===== src/rtl/rcb_port_arb.sv =====
// Single-port RAM arbiter for one parameter RCB: SEF reads always win the port, host writes
// wait in a small FIFO, drain on idle cycles, and are forwarded to colliding reads.
module rcb_port_arb #(
  parameter int ADDR_WIDTH = 14,
  parameter int DATA_WIDTH = 128,
  parameter int WQ_DEPTH   = 4,
  parameter int STARVE_MAX = 15
) (
  input  logic                          clk,
  input  logic                          reset_n,
  input  logic                          sef_rd,
  input  logic [ADDR_WIDTH-1:0]         sef_addr,
  output logic [DATA_WIDTH-1:0]         rd_data,
  output logic                          rd_data_valid,
  input  logic                          host_wr_valid,
  output logic                          host_wr_ready,
  input  logic [ADDR_WIDTH-1:0]         host_wr_addr,
  input  logic [DATA_WIDTH-1:0]         host_wr_data,
  output logic                          ram_en,
  output logic                          ram_we,
  output logic [ADDR_WIDTH-1:0]         ram_addr,
  output logic [DATA_WIDTH-1:0]         ram_wdata,
  input  logic [DATA_WIDTH-1:0]         ram_rdata,
  output logic [$clog2(WQ_DEPTH):0]     wq_level,
  output logic                          wr_starved
);

  localparam int IW = $clog2(WQ_DEPTH);
  localparam int PW = IW + 1;
  localparam int CW = $clog2(STARVE_MAX + 1);

  logic [ADDR_WIDTH-1:0] wq_addr [WQ_DEPTH];
  logic [DATA_WIDTH-1:0] wq_data [WQ_DEPTH];
  logic [PW-1:0]         wr_ptr;
  logic [PW-1:0]         rd_ptr;
  logic [PW-1:0]         level;
  logic                  full;
  logic                  empty;
  logic                  push;
  logic                  rd_gnt;
  logic                  wr_gnt;
  logic [IW-1:0]         head;

  logic                  fwd_hit_d;
  logic [DATA_WIDTH-1:0] fwd_data_d;
  logic [IW-1:0]         fwd_idx;
  logic                  fwd_hit;
  logic [DATA_WIDTH-1:0] fwd_data;
  logic                  rd_vld;
  logic [DATA_WIDTH-1:0] rd_sel;
  logic [DATA_WIDTH-1:0] rd_hold;
  logic [CW-1:0]         starve_left;

  // Extra pointer MSB distinguishes full from empty when the index bits match.
  assign level  = wr_ptr - rd_ptr;
  assign empty  = (wr_ptr == rd_ptr);
  assign full   = (wr_ptr[PW-1] != rd_ptr[PW-1]) && (wr_ptr[IW-1:0] == rd_ptr[IW-1:0]);
  assign head   = rd_ptr[IW-1:0];
  assign push   = host_wr_valid && !full;
  assign rd_gnt = sef_rd;
  assign wr_gnt = !sef_rd && !empty;

  assign host_wr_ready = !full;
  assign wq_level      = level;

  always_comb begin
    ram_en    = rd_gnt || wr_gnt;
    ram_we    = wr_gnt;
    ram_addr  = '0;
    ram_wdata = '0;
    if (rd_gnt) begin
      ram_addr = sef_addr;
    end else if (wr_gnt) begin
      ram_addr  = wq_addr[head];
      ram_wdata = wq_data[head];
    end
  end

  always_ff @(posedge clk) begin
    if (push) begin
      wq_addr[wr_ptr[IW-1:0]] <= host_wr_addr;
      wq_data[wr_ptr[IW-1:0]] <= host_wr_data;
    end
  end

  always_ff @(posedge clk or negedge reset_n) begin
    if (!reset_n) begin
      wr_ptr <= '0;
      rd_ptr <= '0;
    end else begin
      if (push)   wr_ptr <= wr_ptr + 1'b1;
      if (wr_gnt) rd_ptr <= rd_ptr + 1'b1;
    end
  end

  // Scan oldest to youngest so the last match (youngest write) wins; same-cycle push is excluded.
  always_comb begin
    fwd_hit_d  = 1'b0;
    fwd_data_d = '0;
    fwd_idx    = '0;
    for (int i = 0; i < WQ_DEPTH; i++) begin
      fwd_idx = head + IW'(i);
      if ((PW'(i) < level) && (wq_addr[fwd_idx] == sef_addr)) begin
        fwd_hit_d  = 1'b1;
        fwd_data_d = wq_data[fwd_idx];
      end
    end
  end

  always_ff @(posedge clk or negedge reset_n) begin
    if (!reset_n) begin
      rd_vld   <= 1'b0;
      fwd_hit  <= 1'b0;
      fwd_data <= '0;
    end else begin
      rd_vld <= sef_rd;
      if (sef_rd) begin
        fwd_hit  <= fwd_hit_d;
        fwd_data <= fwd_data_d;
      end
    end
  end

  assign rd_sel        = fwd_hit ? fwd_data : ram_rdata;
  assign rd_data       = rd_vld ? rd_sel : rd_hold;
  assign rd_data_valid = rd_vld;

  always_ff @(posedge clk or negedge reset_n) begin
    if (!reset_n) begin
      rd_hold <= '0;
    end else if (rd_vld) begin
      rd_hold <= rd_sel;
    end
  end

  // Down-counter: reloads whenever writes are not being blocked, flags at terminal count.
  always_ff @(posedge clk or negedge reset_n) begin
    if (!reset_n) begin
      starve_left <= CW'(STARVE_MAX);
    end else if (sef_rd && !empty) begin
      if (starve_left != '0) starve_left <= starve_left - 1'b1;
    end else begin
      starve_left <= CW'(STARVE_MAX);
    end
  end

  assign wr_starved = (starve_left == '0);

endmodule


===== config.mk =====
export PLATFORM = asap7
export DESIGN_NAME = rcb_port_arb
export DESIGN_NICKNAME = d
export VERILOG_FILES = /design/src/rtl/rcb_port_arb.sv
export SDC_FILE = /design/constraint.sdc
export NUM_CORES = 2
export LEC_CHECK = 0
export BUFFER_PORTS_ARGS = -buffer_cell BUFx2_ASAP7_75t_R
export CORE_MARGIN = 1
export CORE_UTILIZATION = 61
export CORNER = TC
export CTS_CLUSTER_SIZE = 28
export DETAILED_ROUTE_END_ITERATION = 8
export PLACE_DENSITY = 0.82
export SKIP_LAST_GASP = 1
export SYNTH_ARGS = -nofsm -noshare
export SYNTH_HDL_FRONTEND = slang
export SYNTH_SLANG_ARGS = --single-unit

===== constraint.sdc =====
# times in ps, capacitances in fF
create_clock -name clk -period 720 [get_ports clk]
set_clock_uncertainty 20 [all_clocks]
set_input_delay 72 -clock clk [delete_from_list [all_inputs] [get_ports clk]]
set_output_delay 72 -clock clk [all_outputs]
set_load 1 [all_outputs]

==> reports/qor.csv <==
stage,metric,value,unit
final_layout,utilization after layout,68.21,%
synthesis,share of the synthesized area in the top cell type,18.46,%
status,status,"finished, violations left",
cts,"Clk Latency, worst-skew pair",111,ps
cts,CTS tree,built,
sta,Least-Margin Pin Slew,682.9,ps
detailed_routing,DRC,0,
synthesis,post-synth top area cell,DFFHQNx1,
grt,vias in the first global route,71304,
sta,Rel. slew slack,-113.4,%
grt,largest net degree at the start of global routing,190,
grt,GRT Total Usage,19.29,%
hold_path,worst hold start,ram_rdata[127],
detailed_routing,vias per cell,9.260,
cts,clock transition at the registers of the reported paths,18,ps
setup_path,startpoint types,flop,
cts,H-tree Lvls,2,
setup_path,critical path peak fanout,189,
job,MaxCap Viol Count,0,
sta,final worst-path cycle share,121.2,%
synthesis,synth warn,1,
synthesis,top area cells in the synthesized netlist,"DFFHQNx1 18%, DFFASRHQNx1 11%, OA211x2 9.1%",
final_layout,P&R area growth vs syn,10.80,%
status,failing checks,"max-slew violations, negative setup slack",
synthesis,#FFs+latches synth,836,
cts,Root Driver,BUFx8,
detailed_routing,total wire length,27.38,mm
floorplan,core area,1458,µm²
synthesis,syn_area_per_cell,0.1226,µm²
sta,Setup TNS,-16192,ps
placed_design,pre-CTS setup slack,99.61,ps
synthesis,"Seq/Total Area, Yosys",29.78,%
detailed_routing,DRT Pass-1 Iters,5,
sta,highest clock rate,1146,MHz
final_layout,final instance area,994.2,µm²
detailed_routing,M4 WL post-DR,5.274,mm
power_and_ir_drop,Pwr Density,10930,nW/µm²
sta,setup slack after layout,-152.8,ps
synthesis,top-count cell post-synth,BUFx2,
hold_path,WHS Endpoint,rd_hold[127]$_DFF_PN0_,
hold_path,hold crit path type,in2reg,
placed_design,DP HPWL,16.76,mm
final_layout,final layout net count,8564,
setup_path,Worst EP required,628,ps
placed_design,Placed Area,918.6,µm²
sta,Period minus WS final,872.8,ps
cts,Clock Path Buffers,3,
sta,Final Hold Viols,0,
power_and_ir_drop,maximum vdd drop,0.007769,V
final_layout,ratio of cells with drive above 1 in the final layout,40.01,%
synthesis,Mapped Cells,7318,
grt,global-route wire length before repair,39.99,mm
synthesis,Syn Std Cell Area,897.3,µm²
synthesis,synth cell count leaders,"799 x BUFx2, 745 x AO21x1, 697 x OA211x2",
sta,Slew Limit Fails,155,
grt,gr ovfl total,0,
setup_path,Worst Path Arrival,781,ps
synthesis,post-synthesis cell type count,44,
floorplan,Ports,566,
placed_design,buffers added on ports,565,
floorplan,Die Height,40.35,µm
final_layout,Antenna diodes,0,
setup_path,critical path endpoint category,output port,
detailed_routing,wire length on M2,7.708,mm
setup_path,RR Startpoint,rd_ptr[1]$_DFFE_PN0P_,
detailed_routing,via count,80241,
hold_path,Worst Hold Depth,4,
setup_path,Crit Path Class,reg2out,
sta,RSZ-0062 raised after global routing,true,
sta,final-report setup violation count,182,
detailed_routing,M3 wire length,12.88,mm
setup_path,reg2reg end,fwd_data[69]$_DFFE_PN0P_,
cts,Sink Count,836,
floorplan,Initial Util,61.56,%
floorplan,die area,1628,µm²
detailed_routing,Final ANT Viol Nets,0,
cts,Post-CTS Repair Setup Buffers,0,
placed_design,Placer Congestion,0.6173,
detailed_routing,WL per Instance,3.160,µm
synthesis,top_reg_cell synth,DFFHQNx1,
floorplan,Chip Width,40.35,µm
setup_path,R2R cell count,10,
floorplan,row count,141,
synthesis,fraction of registers with async set/reset,32.06,%
detailed_routing,DRT iter0 DRCs,2607,
cts,Inserted Clock Buffers,48,
power_and_ir_drop,LEAKAGE,802.4,nW
setup_path,reg2reg setup slack,-93,ps
-- per-layer routing --
layer  up-vias  GRT usage [%]  share of wire, %
M1       28094              -                 -
M2       41838          42.07                28
M3        9008          38.77                47
M4        1256          7.778                19
M5          39          5.802               5.3
M6           6         0.3313              0.18
M7           -         0.1089             0.062
-- cell families (layout without fill, tap and decap cells) --
logic type	Yosys count	after routing	share of synthesized area (%)
other cells	1	268	0.004875
buf+inv	1300	2027	9.275
flops	836	836	29.78
fa+ha+maj	1	1	0.02275
simple gates	2162	2162	22.45
xor+xnor	39	39	0.6971
compound gates	2979	2979	37.77
-- metrics by stage --
step           instances  total power [mW]  hold slack, ps
2_1_floorplan       7585             8.501           25.33
3_3_place_gp        7828             9.361           33.77
3_5_place_dp        7828             9.445           34.24
4_1_cts             8660             10.65         0.05126
5_1_grt             8665             11.11         0.07863
6_report            8665             10.87           3.136
-- final cells by class --
type | count | area [µm²]
timing repair buffer | 1491 | 118.1
clock buffer | 70 | 18.39
multi-input combinational | 5181 | 546.9
sequential | 836 | 267.2
inverter | 449 | 19.95
tie | 268 | 11.72
fill | 7190 | 463.4
tap | 353 | 10.29
clock inverter | 17 | 1.633
-- report_power, final --
part           switching [mW]  internal [mW]
Clock                   0.518          0.544
Sequential              0.425           2.15
Combinational            4.26           2.97
-- critical path, cell delays in order (launching register included) --
cell	delay, ps
DFFASRHQNx1	75
BUFx24	42
BUFx12f	113
NAND2x1	55
OA211x2	37
AOI21x1	18
NOR2x1	17
BUFx2	22
-- state kept, by name, summed over array words and instances (netlist names) --
| signal | cells |
|---|---|
| wr_ptr | 3 |
| starve_left | 4 |
| wq_data | 512 |
| rd_ptr | 3 |
| fwd_hit | 1 |
| rd_data_valid | 1 |
| rd_hold | 128 |
| wq_addr | 56 |
| fwd_data | 128 |
-- placed cells by master (no fill, tap or decap), types with 9 or more instances in the layout --
master,instances
OAI21x1,157
OR4x1,260
OR5x1,133
AO22x1,13
OA211x2,697
OR2x2,138
BUFx10,29
BUFx6f,48
INVx1,445
NOR2x1,429
OR3x1,35
TIEHIx1,268
XOR2x2,9
NAND2x1,696
AOI22x1,11
INVx3,9
OA21x2,418
BUFx2,1315
AOI21x1,644
DFFHQNx1,568
AND3x1,147
DFFASRHQNx1,268
AND2x2,180
OA31x2,129
XNOR2x2,30
BUFx16f,44
AO21x1,744
OA33x2,128
BUFx8,11
AOI211x1,15
AND5x1,130
BUFx3,104
-- how the worst max path moves through the flow --
stage                          startpoint  slack [ps]  depth (start not counted)                         to
finish              rd_ptr[1]$_DFFE_PN0P_        -153                          7              ram_wdata[72]
global route        rd_ptr[1]$_DFFE_PN0P_          -2                          7              ram_wdata[72]
CTS                 rd_ptr[0]$_DFFE_PN0P_          62                          9             ram_wdata[111]
detailed placement  rd_ptr[1]$_DFFE_PN0P_         100                         10   fwd_data[74]$_DFFE_PN0P_
global placement    rd_ptr[1]$_DFFE_PN0P_         106                         10   fwd_data[72]$_DFFE_PN0P_
floorplan           rd_ptr[0]$_DFFE_PN0P_          68                         18  fwd_data[112]$_DFFE_PN0P_
-- repair_timing --
item                                    CTS  global route
hold endpoints to repair                782             6
hold buffers                            745             3
endpoints found under the setup margin    0             7
(Power assumes the default switching activity.)
